## config.mk

```make
export PLATFORM = ihp-sg13g2
export DESIGN_NAME = fetch_unit
export DESIGN_NICKNAME = d
export VERILOG_FILES = /design/src/rtl/fetch_unit.sv
export SDC_FILE = /design/constraint.sdc
export NUM_CORES = 1
export LEC_CHECK = 0
export ABC_AREA = 1
export ABC_CLOCK_PERIOD_IN_PS = 4200
export BUFFER_PORTS_ARGS = -buffer_cell sg13g2_buf_2
export CAP_MARGIN = 20
export CORE_MARGIN = 17
export CORE_UTILIZATION = 30
export CTS_CLUSTER_SIZE = 7
export DETAILED_ROUTE_END_ITERATION = 6
export PLACE_DENSITY_LB_ADDON = 0.05
export SKIP_LAST_GASP = 1
export SLEW_MARGIN = 20
export SYNTH_ARGS = -nofsm -noshare
export SYNTH_HDL_FRONTEND = slang
export SYNTH_SLANG_ARGS = --single-unit
```

## constraint.sdc

```tcl
create_clock -name i_clk -period 4.2 [get_ports i_clk]
set_input_delay 0.84 -clock i_clk [delete_from_list [all_inputs] [get_ports i_clk]]
set_output_delay 0.84 -clock i_clk [all_outputs]
set_load 0.03 [all_outputs]
```

## src/rtl/fetch_unit.sv

```systemverilog
// Instruction fetch stage: owns the PC, keeps one imem request in flight, and
// holds each fetched word in a valid/ready register toward decode.
module fetch_unit #(
  parameter logic [31:0] RESET_ADDR = 32'h0000_0000
) (
  input  logic        i_clk,
  input  logic        i_rst,
  output logic        o_imem_req,
  output logic [31:0] o_imem_addr,
  input  logic        i_imem_valid,
  input  logic [31:0] i_imem_rdata,
  output logic        o_inst_valid,
  output logic [31:0] o_inst,
  output logic [31:0] o_inst_pc,
  input  logic        i_inst_ready,
  input  logic        i_halt,
  input  logic        i_redirect,
  input  logic [31:0] i_redirect_target,
  output logic        o_halted,
  output logic        o_misaligned,
  output logic [31:0] o_fetch_count
);

  typedef enum logic [1:0] {FETCH, HOLD, HALTED, FAULT} state_e;

  state_e      state_q, state_d;
  logic [31:0] pc_q, pc_d;
  logic [31:0] req_addr_q, req_addr_d;
  logic [31:0] inst_q, inst_d;
  logic [31:0] inst_pc_q, inst_pc_d;
  logic [31:0] cnt_q, cnt_d;
  logic        req_q, req_d;
  logic        drop_q, drop_d;
  logic        ivld_q, ivld_d;
  logic        halted_q, halted_d;
  logic        mis_q, mis_d;

  logic rsp, hs, redir, tgt_mis;

  assign rsp     = i_imem_valid & req_q;
  assign hs      = ivld_q & i_inst_ready;
  assign redir   = i_redirect & ((state_q == FETCH) | (state_q == HOLD));
  assign tgt_mis = |i_redirect_target[1:0];

  always_comb begin
    state_d    = state_q;
    pc_d       = pc_q;
    req_addr_d = req_addr_q;
    inst_d     = inst_q;
    inst_pc_d  = inst_pc_q;
    cnt_d      = cnt_q;
    req_d      = req_q;
    drop_d     = drop_q;
    ivld_d     = ivld_q;
    halted_d   = halted_q;
    mis_d      = mis_q;

    if (redir) begin
      // redirect beats a same-cycle response or handshake
      ivld_d = 1'b0;
      if (tgt_mis) begin
        state_d = FAULT;
        mis_d   = 1'b1;
        drop_d  = 1'b0;
        req_d   = req_q & ~rsp;
      end else begin
        state_d = FETCH;
        pc_d    = i_redirect_target;
        if (req_q & ~rsp) begin
          drop_d = 1'b1;
        end else begin
          drop_d     = 1'b0;
          req_d      = 1'b1;
          req_addr_d = i_redirect_target;
        end
      end
    end else begin
      case (state_q)
        FETCH: begin
          if (!req_q) begin
            req_d      = 1'b1;
            req_addr_d = pc_q;
          end else if (rsp) begin
            if (drop_q) begin
              drop_d     = 1'b0;
              req_addr_d = pc_q;
            end else begin
              inst_d    = i_imem_rdata;
              inst_pc_d = req_addr_q;
              ivld_d    = 1'b1;
              pc_d      = pc_q + 32'd4;
              req_d     = 1'b0;
              state_d   = HOLD;
            end
          end
        end
        HOLD: begin
          if (hs) begin
            cnt_d  = cnt_q + 32'd1;
            ivld_d = 1'b0;
            if (i_halt) begin
              state_d  = HALTED;
              halted_d = 1'b1;
            end else begin
              state_d    = FETCH;
              req_d      = 1'b1;
              req_addr_d = pc_q;
            end
          end
        end
        // keep the request up until the in-flight response is absorbed
        FAULT:   req_d = req_q & ~i_imem_valid;
        default: ;
      endcase
    end
  end

  always_ff @(posedge i_clk or posedge i_rst) begin
    if (i_rst) begin
      state_q    <= FETCH;
      pc_q       <= RESET_ADDR;
      req_addr_q <= 32'd0;
      inst_q     <= 32'd0;
      inst_pc_q  <= 32'd0;
      cnt_q      <= 32'd0;
      req_q      <= 1'b0;
      drop_q     <= 1'b0;
      ivld_q     <= 1'b0;
      halted_q   <= 1'b0;
      mis_q      <= 1'b0;
    end else begin
      state_q    <= state_d;
      pc_q       <= pc_d;
      req_addr_q <= req_addr_d;
      inst_q     <= inst_d;
      inst_pc_q  <= inst_pc_d;
      cnt_q      <= cnt_d;
      req_q      <= req_d;
      drop_q     <= drop_d;
      ivld_q     <= ivld_d;
      halted_q   <= halted_d;
      mis_q      <= mis_d;
    end
  end

  assign o_imem_req    = req_q;
  assign o_imem_addr   = req_addr_q;
  assign o_inst_valid  = ivld_q;
  assign o_inst        = inst_q;
  assign o_inst_pc     = inst_pc_q;
  assign o_halted      = halted_q;
  assign o_misaligned  = mis_q;
  assign o_fetch_count = cnt_q;

  // interface stability the memory and decode sides rely on
  assert property (@(posedge i_clk) disable iff (i_rst)
    (req_q && !rsp) |=> (req_q || state_q == FAULT) && $stable(req_addr_q));
  assert property (@(posedge i_clk) disable iff (i_rst)
    (ivld_q && !i_inst_ready && !i_redirect) |=> ivld_q && $stable(inst_q) && $stable(inst_pc_q));

endmodule
```

Word level (Yosys, flattened, before mapping). Index checks and enable logic that the tools add are counted.

Add/sub/neg operators: 2. Equal/unequal tests: 13. Multiplexer cells: 44. Bitwise logic cells: 10. Reductions and logical operators: 16.

Operator list (count): $mux W32 (14); $pmux W32 S2 (1); $add A32 B1 Y32 const B (1); $add A32 B3 Y32 const B (1); $mux W1 (19); $ne A3 B3 Y1 const B (6); $reduce_and A5 Y1 (3); $mux W2 (7); $ne A4 B4 Y1 const B (2); $reduce_and A4 Y1 (2); $reduce_and A7 Y1 (1); $reduce_and A3 Y1 (2); $reduce_bool A2 Y1 (3); $and A1 B1 Y1 (5); $ne A2 B2 Y1 const B (2); $not A1 Y1 (4); $pmux W2 S2 (1); $reduce_bool A4 Y1 (1); $pmux W1 S3 (1); $reduce_bool A3 Y1 (1); $eq A2 B1 Y1 const B (1); $eq A2 B2 Y1 const B (1); $logic_not A2 Y1 (1); $ne A2 B1 Y1 const B (1); other kinds (4) (4).

Register bits: 167. Input bits: 70. Output and inout bits: 132. Word-level logic and storage cells: 96.

Longest topological paths before layout. Gate-level depths: netlist (run 1).

Depth after elaboration: 6. Depth in mapped cells: 17. Gate-level depth less buffers: 17.

Worst setup path after synthesis (run 1). No wires, ideal clock.

Path type: flip-flop to flip-flop. Start point: register cnt_q[1], in the netlist o_fetch_count[1]. End point: register cnt_q[28], in the netlist o_fetch_count[28]. Setup time: 0.127 ns. Arrival time: 2.108 ns. Required time: 4.073 ns. Slack: 1.965 ns. Stages on the path, launching flop included: 17. Buffers on the path: 0. Clock period less this slack: 2.235 ns. Cells stage by stage: dfrbpq_1 nand3_1 nor4_1 nand2_1 nor2b_1 nand2_1 nor2_1 nand2_1 nor3_1 nand4_1 nor3_2 nand4_1 nor3_2 nand3_1 nor2b_2 nand4_1 xnor2_1.

Word-level cells in the longest chain between the ends: 1.

Ends and longest elaborated chain: start: declaration (line 31) `logic [31:0] cnt_q, cnt_d;`; start signal: assignment (line 137) `cnt_q <= cnt_d;`; $add A32 B1 Y32 (line 99) `cnt_d = cnt_q + 32'd1;`.

Every way passes these cells. A chain may end at the register's enable or synchronous reset.

Final worst setup path (run 1).
Start point: register pc_q[2]. End point: register pc_q[31].

Word-level cells in the longest chain between the ends: 6.

Ends and longest elaborated chain: start: declaration (line 27) `logic [31:0] pc_q, pc_d;`; start signal: assignment (line 133) `pc_q <= pc_d;`; $add A32 B3 Y32 (line 91) `pc_d = pc_q + 32'd4;`; $mux W32 (line 84) `if (drop_q) begin`; $mux W32 (line 83) `end else if (rsp) begin`; $mux W32 (line 80) `if (!req_q) begin`; $mux W32 (line 78) `case (state_q)`; $mux W32 (line 58) `if (redir) begin`.

Every way passes these cells. The select of a mux whose other input is x is not followed.

==> results of run 1 <==
==> worst max-delay path, stage by stage, from the launching register on <==
cell and delay, ns:
dfrbpq_1 0.22, nand2_2 0.10, nor3_2 0.11, nand4_1 0.23
nor3_2 0.13, nand4_1 0.20, nor3_2 0.15, nand3_1 0.17
nor3_2 0.22, nand4_1 0.28, nor3_2 0.19, nand3_1 0.23
nor2_1 0.10, nand3_1 0.11, nand2_1 0.06, nand2_2 0.05
nand2_2 0.03, nand2_2 0.04
==> flip-flops by register name (all words and copies together) (netlist names) <==
register,flops
o_halted,1
o_misaligned,1
o_imem_req,1
o_imem_addr,32
state_q,2
o_inst_pc,32
o_fetch_count,32
o_inst_valid,1
o_inst,32
pc_q,32
drop_q,1
==> synth_stat cells <==
master    instances  share of area [%]
dfrbpq_1        167                 59
nand2_1         106                5.6
inv_1            94                3.7
o21ai_1          63                4.1
nor2_1           61                3.2
a21oi_1          51                3.3
mux2_1           48                6.3
buf_1            33                1.7
nand3_1          32                2.1
a22oi_1          22                1.7
nor3_1           21                1.4
xnor2_1          20                2.1
nor2b_1          15               0.98
nand4_1          11               0.86
nor3_2            8               0.94
xor2_1            7               0.73
a21o_1            4               0.37
a221oi_1          4               0.42
nand2_2           4               0.31
inv_2             3               0.16
nor4_1            3               0.24
buf_8             2               0.34
and3_1            1              0.092
buf_4             1               0.10
inv_4             1              0.079
nand2b_1          1              0.065
nor2b_2           1              0.092
==> final cells by class <==
cell class / count / share of cell area (%)
clock buffers: 49 / 8.606
multi-input cells: 483 / 27.67
repair buffers: 277 / 13.59
flip-flops and latches: 167 / 46.81
inverters: 98 / 3.114
clock inverters: 7 / 0.2180
==> worst paths after layout <==
path,slack (ns),to,startpoint,cells past startpoint
worst max-delay path,1.46,pc_q[31],pc_q[2],17
worst min-delay path,0.28,o_fetch_count[31],o_fetch_count[31],1
worst max register to register,1.46,pc_q[31],pc_q[2],17
worst min register to register,0.28,o_fetch_count[31],o_fetch_count[31],1
max in group asynchronous,2.34,pc_q[25],i_rst,6
min in group asynchronous,0.87,o_fetch_count[18],i_rst,2
==> power breakdown <==
group	switching, mW	internal, mW
combinational	0.109	0.0653
clock	0.553	1.13
sequential	0.0191	2.15
total	0.681	3.35
==> stage by stage <==
stage                     instance area, um2  utilization, %  cells  setup slack [ns]
after floorplan                        13860               -    784            0.3123
after global placement                 15940           35.09   1025             1.539
after detailed placement               15940           35.09   1025             1.430
after CTS                              17480           38.48   1081             1.457
after global routing                   17480           38.48   1081             1.056
final                                  17480           38.48   1081             1.457
==> cell families after synthesis <==
group                     Yosys count
and+or+nand+nor                   264
DFF                               167
AOI/OAI and AO/OA                 144
buffers and inverters             134
muxes                              48
xor gates and xnor gates           27
==> layer usage <==
layer | up-vias | track usage (%) | part of all wire [%]
Metal1 | 3325 | - | -
Metal2 | 2839 | 15.61 | 49
Metal3 | 23 | 13.05 | 51
Metal4 | 0 | 0 | 0.20
Metal5 | - | 0 | 0
==> summary.md, run 1 <==
| Metric | Value |
|---|---|
| Setup crit end kind | `flop` |
| Post-CTS setup buffer count | `0` |
| Simple-gate share of the synthesized area | `~16%` |
| PD cells | `between 200 and 250 nW/um2` |
| Post-CTS sizing | `0` |
| Post-synth net total | `854` |
| Ant diodes | `0` |
| Peak Freq | `approximately 0.36 GHz` |
| 1st-iter DRT viols | `between 200 and 250` |
| Vert. Die Dim | `between 200 and 250 um` |
| Hold-fix buffers, CTS | `0` |
| Max-slew headroom | `between 80% and 90%` |
| Metal4 wire len | `approximately 66 um` |
| Sequential Area | `about 8000 um2` |
| Area of the multi-input gates | `4835 um2` |
| WP data required | `4.45 ns` |
| Die Area | `about 62000 um2` |
| Die Wd | `about 250 um` |
| Xor/xnor share of the synthesized area | `2.827%` |
| Status | `finished with violations` |
| Max Root-Sink Buffers | `3` |
| # port buffers | `~200` |
| Layout fillers | `2911` |
| First-pass GRT wire length | `about 50000 um` |
| Skew final | `0.01585 ns` |
| N_taps | `0` |
| Placer congestion estimate | `0.4919` |
| RSZ-0062 raised after global routing | `no` |
| Worst-Skew Late Latency | `roughly 0.38 ns` |
| Synth warn | `1` |
| Via count | `6187` |
| Wire length on Metal2 | `16250 um` |
| Syn Area/Cell | `about 18 um2` |
| CTS root buf | `buf_8` |
| Sequential area share after synthesis | `about 59%` |
| Setup TNS | `0 ns` |
| Critical path launch point type | `flop` |
| Nets@finish | `about 1100` |
| Complex-gate fraction of the synthesized area | `9.968%` |
| Critical path peak fanout | `5` |
| Worst ir drop on vdd | `about 0.011 V` |
| 1st-pass router iterations | `4` |
| Placed wire-length estimate | `about 27000 um` |
| Vias in the first global route | `between 6000 and 7000` |
| Io pins | `202` |
| CTS tree | `done` |
| Static leakage | `1844 nW` |
| CTS Sinks | `roughly 170` |
| Synth Instances | `between 700 and 800` |
| Final setup viols | `0` |
| Power Total | `a little over 4 mW` |
| Initial antenna violation count | `0` |
| Number of synthesized register bits | `167` |
| Worst min-delay path category | `flop to flop` |
| WS Path Type | `flop to flop` |
| Most common cell after layout, fill and taps aside | `buf_2` |
| Crit path time final | `about 2.7 ns` |
| CTS H-tree lvls | `5` |
| Vias per Instance | `between 5 and 6` |
| ANT nets after route | `0` |
| Largest family of logic cells by synthesized area | `simple AND/OR/NAND/NOR gates` |
| Floorplan core area | `~45000 um2` |
| Initial Util | `a little under a third` |
| Clock-pin slew on the worst setup and hold paths | `approximately 0.030 ns` |
| # rows | `between 50 and 60` |
| GRT Overall Usage | `between 7 and 8%` |
| WL per Instance | `between 30 and 40 um` |
| Worst Max-Slew Pin Slew | `approximately 0.33 ns` |
| Proportion of layout cells with a drive suffix above 1 | `24.70%` |
| Number of max-fanout violations in the final report | `1` |
| Synth unique cells | `27` |
| Hold slack | `0.2825 ns` |
| DRC | `0` |
| Final Hold Viols | `0` |
| Wire length on Metal3 | `between 15000 and 20000 um` |
| Number of buffers created by CTS | `just under 50` |
| Area Growth Syn to Fin | `26.09%` |
| Cell Area, Synth | `about 14000 um2` |
| GR Overflow Total | `0` |
| Final wirelength | `between 30000 and 40000 um` |
| Critical Path AT | `about 3 ns` |
| Failing checks | `max-fanout violations` |
| Pins Over Slew Limit | `0` |
| Leading cell types in the layout, fill and taps excluded | `buf_2 (201), dfrbpq_1 (167), nand2_1 (106), inv_1 (101), buf_1 (76)` |
| Post-synthesis mux area share | `between 6 and 7%` |
| Number of max-cap violations | `0` |
| Period utilization | `approximately 65%` |
| Largest net degree at the start of global routing | `17` |
Note: power is estimated with default switching activity, not from simulation.
==> run 2: changes to the inputs <==
--- a/config.mk
+++ b/config.mk
@@ -5,8 +5,8 @@
 export SDC_FILE = /design/constraint.sdc
 export NUM_CORES = 1
 export LEC_CHECK = 0
-export ABC_AREA = 1
-export ABC_CLOCK_PERIOD_IN_PS = 4200
+export ABC_AREA = 0
+export ABC_CLOCK_PERIOD_IN_PS = 2500
 export BUFFER_PORTS_ARGS = -buffer_cell sg13g2_buf_2
 export CAP_MARGIN = 20
 export CORE_MARGIN = 17
==> constraint.sdc (replaced) <==
create_clock -name i_clk -period 2.5 [get_ports i_clk]
set_input_delay 0.5 -clock i_clk [delete_from_list [all_inputs] [get_ports i_clk]]
set_output_delay 0.5 -clock i_clk [all_outputs]
set_load 0.03 [all_outputs]
==> run 2 against run 1 <==
Compared with the run above: largest power group unchanged; highest routed layer unchanged; final cell count fell by 6.9%; core utilization fell by 0.54 points; routed wire length fell by 1.0%; critical path depth fell by 11; setup slack got worse by 0.63 ns; combinational power rose to 2.9 times the previous value; the run still ends with max-fanout violations unresolved.
==> summary.md, run 2 <==
| Metric | Value |
|---|---|
| Status | `finished with violations` |
| Failing checks | `max-fanout violations` |
| Final setup viols | `0` |
| Setup TNS | `0 ns` |
| CTS tree | `done` |
| Area Growth Syn to Fin | `24.93%` |
| CTS root buf | `buf_8` |
| Proportion of layout cells with a drive suffix above 1 | `a little over a quarter` |
| Critical Path AT | `between 1.5 and 2 ns` |
| Share of the synthesized area in the top cell type | `roughly 58%` |
| Yosys top cell by area | `dfrbpq_1` |
| Wire length on Metal3 | `16290 um` |
| N_taps | `0` |
| Final Hold Viols | `0` |
| CTS H-tree lvls | `5` |
| Die Wd | `around 250 um` |
| Clock-pin slew on the worst setup and hold paths | `~0.03 ns` |
| Critical path, cell by cell | `nand4_1, nor3_2, buf_1, and4_1, nor3_1, nor4_1` |
| Hold Path Cell Cnt | `1` |
| DRC | `0` |
| Synth warn | `1` |
| Most common cell in the synthesized netlist | `dfrbpq_1` |
| Period utilization | `66.97%` |
| Ant diodes | `0` |
| Hold-fix buffers, CTS | `0` |
| Post-CTS setup buffer count | `0` |
| Synth Instances | `between 700 and 800` |
| Worst Reg-to-Reg Cells | `6` |
| Sequential area share after synthesis | `between 50 and 60%` |
| Nets@finish | `around 1100` |
| WP data required | `between 2 and 3 ns` |
| Synth Flop Type | `dfrbpq_1` |
| Pins Over Slew Limit | `0` |
| First-pass GRT wire length | `about 50000 um` |
| Die Area | `roughly 63000 um2` |
| Number of synthesized register bits | `167` |
| Post-synth net total | `780` |
| Vias per Instance | `approximately 6.2` |
| ANT nets after route | `0` |
| Worst-Skew Late Latency | `roughly 0.37 ns` |
| Most common cell after layout, fill and taps aside | `buf_2` |
| Area of the multi-input gates | `around 5400 um2` |
| CTS Sinks | `roughly 170` |
| # port buffers | `roughly 200` |
| WL per Instance | `between 30 and 40 um` |
| Io pins | `approximately 200` |
| Number of max-cap violations | `0` |
| Floorplan core area | `roughly 47000 um2` |
| Layout fillers | `2940` |
| Final std cells w/o fill | `between 1000 and 1500` |
| # rows | `57` |
| Psw | `roughly 1.3 mW` |
| Power Total | `~7.2 mW` |
| Worst ir drop on vdd | `around 0.0047 V` |
| Max-slew headroom | `a little over four fifths` |
| Max Root-Sink Buffers | `3` |
| WS Path Type | `flop to flop` |
| Worst min-delay path category | `flop to flop` |
| Wire length on Metal2 | `16550 um` |
| Pint | `approximately 6 mW` |
| Via count | `between 6000 and 7000` |
| Placed wire-length estimate | `~26000 um` |
| Placer congestion estimate | `a little over 0.5` |
| Post-CTS sizing | `0` |
| Static leakage | `approximately 1900 nW` |
| Skew final | `0.005287 ns` |
| Clock share of power | `approximately two fifths` |
| 1st-pass router iterations | `4` |
| Initial Util | `a little over 30%` |
| Number of max-fanout violations in the final report | `1` |
| Switching Fraction | `between 15 and 20%` |
| Initial antenna violation count | `0` |
| Peak Freq | `about 0.6 GHz` |
| RSZ-0062 raised after global routing | `no` |
| Critical path peak fanout | `8` |
| Synth unique cells | `33` |
| PD cells | `between 400 and 500 nW/um2` |
| Crit path max-delay cell type | `nand4_1` |
| Logic pwr share | `7.0%` |
| Leading cell types in the layout, fill and taps excluded | `buf_2 (207), dfrbpq_1 (167), mux2_1 (90), buf_1 (81), nor2_1 (63)` |
| CP peak stage delay | `0.36 ns` |
| Flop pwr share | `54.2%` |
| Final wirelength | `between 30000 and 40000 um` |
| Critical path launch point type | `flop` |
| 1st-iter DRT viols | `roughly 230` |
| Syn Area/Cell | `approximately 20 um2` |
| Sequential Area | `8181 um2` |
| GR Overflow Total | `0` |
| Worst Max-Slew Pin Slew | `approximately 0.4 ns` |
| Metal4 wire len | `270 um` |
| Vias in the first global route | `a little under 7000` |
| Dpl cells | `950` |
| Number of buffers created by CTS | `slightly below 50` |
| Cell Area, Synth | `roughly 14000 um2` |
| GRT Overall Usage | `~6.8%` |
| Top cells by area, synth | `dfrbpq_1 (58%), mux2_1 (12%), a21oi_1 (3.5%)` |
| Top sig layer | `Metal4` |
| Post-synth top cells | `dfrbpq_1 (167), mux2_1 (90), nor2_1 (63)` |
| Vert. Die Dim | `251.5 um` |
| Setup crit end kind | `flop` |
| Crit path time final | `1.674 ns` |
| Largest net degree at the start of global routing | `17` |
## run 2: through the flow
step                area (um2)  hold slack [ns]  utilization, %  setup slack (ns)
floorplan                14200           0.2541               -            0.3460
global placement         16200           0.2640           34.65            0.5774
detailed placement       16200           0.2671           34.65            0.5523
CTS                      17740           0.2754           37.94            0.8288
global route             17740           0.2761           37.94            0.6697
finish                   17740           0.2710           37.94            0.8256
## run 2: layout make-up
type | count | area share (%)
Sequential cell | 167 | 46.12
Clock buffer | 49 | 8.480
Clock inverter | 7 | 0.2148
Multi-Input combinational cell | 470 | 30.40
Timing Repair Buffer | 290 | 14.07
Inverter | 23 | 0.7160
## run 2: cell families (layout without fill, tap and decap cells)
group	after synthesis	in the layout	synth area share, %
simple gates	224	224	14.53
flops	167	167	57.63
compound gates	124	124	8.674
mux	90	90	11.50
buf+inv	73	369	4.396
xor+xnor	32	32	3.272
## run 2: final timing paths
path,start,end,slack [ns]
max,pc_q[5],pc_q[21],0.83
min,pc_q[0],pc_q[0],0.27
max reg2reg,pc_q[5],pc_q[21],0.83
min reg2reg,pc_q[0],pc_q[0],0.27
max in group asynchronous,i_rst,pc_q[13],1.40
min in group asynchronous,i_rst,o_fetch_count[25],0.42
## run 2: routing by layer
metal,vias up,global-route usage (%)
Metal1,3239,-
Metal2,2948,15.74
Metal3,61,11.98
Metal4,0,0
Metal5,-,0
## run 2: power by group through the flow
stage | Combinational (mW) | Sequential [mW] | Clock (mW)
detailed placement | 0.511 | 3.95 | 0
CTS | 0.513 | 3.92 | 2.87
finish | 0.503 | 3.92 | 2.81
floorplan | 0.172 | 4.05 | 0
global route | 0.549 | 3.94 | 2.98
global placement | 0.511 | 3.95 | 0
## run 2: critical path, delay by kind of cell, from the launching register on
| family | cells | cell delay (ns) |
|---|---|---|
| buf+inv | 1 | 0.24 |
| simple gates | 5 | 1.07 |
| flops | 1 | 0.23 |
==> run 3: changes to the inputs <==
--- a/config.mk
+++ b/config.mk
@@ -6,7 +6,7 @@
 export NUM_CORES = 1
 export LEC_CHECK = 0
 export ABC_AREA = 0
-export ABC_CLOCK_PERIOD_IN_PS = 2500
+export ABC_CLOCK_PERIOD_IN_PS = 1400
 export BUFFER_PORTS_ARGS = -buffer_cell sg13g2_buf_2
 export CAP_MARGIN = 20
 export CORE_MARGIN = 17
==> constraint.sdc (replaced) <==
create_clock -name i_clk -period 1.4 [get_ports i_clk]
set_input_delay 0.28 -clock i_clk [delete_from_list [all_inputs] [get_ports i_clk]]
set_output_delay 0.28 -clock i_clk [all_outputs]
set_load 0.03 [all_outputs]
==> run 3 against run 2 <==
Compared with the run above: the flow still finishes with violations (max-fanout violations); non-clock buffer count rose by 56; sequential power rose by 78%; worst hold slack got worse by 0.17 ns; largest cell class unchanged; largest power group unchanged.
==> summary.md, run 3 (synthesis gave the netlist of run 2 again) <==
| Metric | Value |
|---|---|
| Worst Max-Slew Pin Slew | `roughly 0.29 ns` |
| Metal4 wire len | `roughly 260 um` |
| Final Hold Viols | `0` |
| Static leakage | `approximately 1900 nW` |
| Worst min-delay path category | `primary input to flop` |
| GRT Overall Usage | `just under 7%` |
| Critical path's most frequent cell | `nand4_1` |
| WS Path Type | `flop to flop` |
| Status | `finished with violations` |
| PnR worst setup slack | `around 0.099 ns` |
| CTS root buf | `buf_8` |
| Die Wd | `251.5 um` |
| PD cells | `between 700 and 800 nW/um2` |
| Initial Util | `a little over 30%` |
| Number of buffers created by CTS | `between 40 and 50` |
| Via count | `about 6400` |
| Critical Path AT | `roughly 1.5 ns` |
| N_taps | `0` |
| Failing checks | `max-fanout violations` |
| Vias per Instance | `around 6` |
| Hold slack | `roughly 0.099 ns` |
| Max-slew headroom | `about nine tenths` |
| Crit path time final | `roughly 1.3 ns` |
| # port buffers | `roughly 200` |
| Critical path, cell by cell | `nand4_1, or3_1, nor3_1, nand4_1, a221oi_1` |
| WP data required | `1.62 ns` |
| Proportion of layout cells with a drive suffix above 1 | `between 20% and 30%` |
| Worst-Skew Late Latency | `~0.37 ns` |
| Final wirelength | `roughly 33000 um` |
| Placer congestion estimate | `0.5176` |
| Io pins | `between 200 and 250` |
| CTS tree | `done` |
| Vias in the first global route | `around 7100` |
| CTS H-tree lvls | `5` |
| Busiest grt layer | `Metal2` |
| 1st-pass router iterations | `4` |
| Final setup viols | `0` |
| Floorplan core area | `roughly 47000 um2` |
| # rows | `57` |
| Placement Cell Area | `approximately 17000 um2` |
| Dpl cells | `between 1000 and 1500` |
| First-pass GRT wire length | `~50000 um` |
| Number of max-fanout violations in the final report | `1` |
| WL per Instance | `between 30 and 40 um` |
| Leading cell types in the layout, fill and taps excluded | `buf_2 (234), dfrbpq_1 (166), buf_1 (94), mux2_1 (90), nor2_1 (63)` |
| Final std cells w/o fill | `1062` |
| Largest net degree at the start of global routing | `17` |
| Skew final | `roughly 0.0067 ns` |
| Nets@finish | `about 1100` |
| DRC | `0` |
| RSZ-0062 raised after global routing | `no` |
| Clock-pin slew on the worst setup and hold paths | `~0.03 ns` |
| ANT nets after route | `0` |
| Setup TNS | `0 ns` |
| Period utilization | `92.92%` |
| Placed wire-length estimate | `roughly 26000 um` |
| Critical path launch point type | `flop` |
| Area Growth Syn to Fin | `29.81%` |
| Most common cell after layout, fill and taps aside | `buf_2` |
| GRT Metal2 Usage | `15.54%` |
| Metal4 Track Usage GR | `less than 1%` |
| Wire length on Metal3 | `16290 um` |
| Pins Over Slew Limit | `0` |
| Crit path max-delay cell type | `or3_1` |
| Peak Freq | `0.7688 GHz` |
| Worst ir drop on vdd | `about 0.014 V` |
| Initial antenna violation count | `0` |
| Die Area | `around 63000 um2` |
| Vert. Die Dim | `251.5 um` |
| Number of max-cap violations | `0` |
| Ant diodes | `0` |
| Metal3 Use GR | `12.13%` |
| Setup crit end kind | `flop` |
| Place WS | `-0.04363 ns` |
| CP peak stage delay | `0.25 ns` |
| Final non-filler cell area | `roughly 18000 um2` |
| CTS Sinks | `~170` |
| GR Overflow Total | `0` |
| Critical path peak fanout | `4` |
| Wire length on Metal2 | `approximately 17000 um` |
| 1st-iter DRT viols | `180` |
| Max Root-Sink Buffers | `3` |
==> run 3: cell count changes in the layout (fill, tap and decap cells not counted), sizes merged <==
cell,change
buf,+56
==> run 3: critical path: cells and delay by family (launching register included) <==
| family | cells | cell delay [ns] |
|---|---|---|
| AND/OR/NAND/NOR | 4 | 0.80 |
| AO/OA/AOI/OAI | 1 | 0.15 |
| flip-flops | 1 | 0.21 |
==> run 3: power breakdown <==
part | total [mW] | internal (mW) | switching, mW
combinational | 0.929 | 0.364 | 0.565
clock | 5.02 | 3.40 | 1.61
sequential | 6.98 | 6.82 | 0.161
==> run 3: through the flow <==
stage,util [%],total power [mW]
after floorplan,-,7.529
after global placement,35.99,7.971
after detailed placement,35.99,7.977
after CTS,39.29,13.03
after global routing,39.43,13.36
final,39.43,12.93
==> run 3: final timing paths <==
path / to / start / slack [ns] / cells after the start
max in group asynchronous: o_fetch_count[9] / i_rst / 0.78 / 4
min reg2reg: pc_q[1] / pc_q[1] / 0.27 / 1
max reg2reg: pc_q[28] / pc_q[3] / 0.1 / 5
min in group asynchronous: o_inst[3] / i_rst / 0.25 / 3
max: pc_q[28] / pc_q[3] / 0.1 / 5
min: o_inst[24] / i_imem_rdata[24] / 0.1 / 2
==> run 3: cell type report <==
class | instances | area (um2)
Clock buffer | 49 | 1504
Clock inverter | 7 | 38.10
Fill cell | 2894 | 28320
Inverter | 23 | 130.6
Multi-Input combinational cell | 470 | 5409
Sequential cell | 167 | 8183
Timing Repair Buffer | 346 | 3166
==> run 3: layer usage <==
| metal | share of wire, % | up-vias |
|---|---|---|
| Metal1 | - | 3343 |
| Metal2 | 50 | 2975 |
| Metal3 | 49 | 59 |
| Metal4 | 0.77 | 0 |
| Metal5 | 0 | - |
==> run 3: what timing repair did <==
action	CTS	global route
setup buffers	0	4
resized for setup	0	7
endpoints found under the setup margin	0	37
hold buffers	0	0
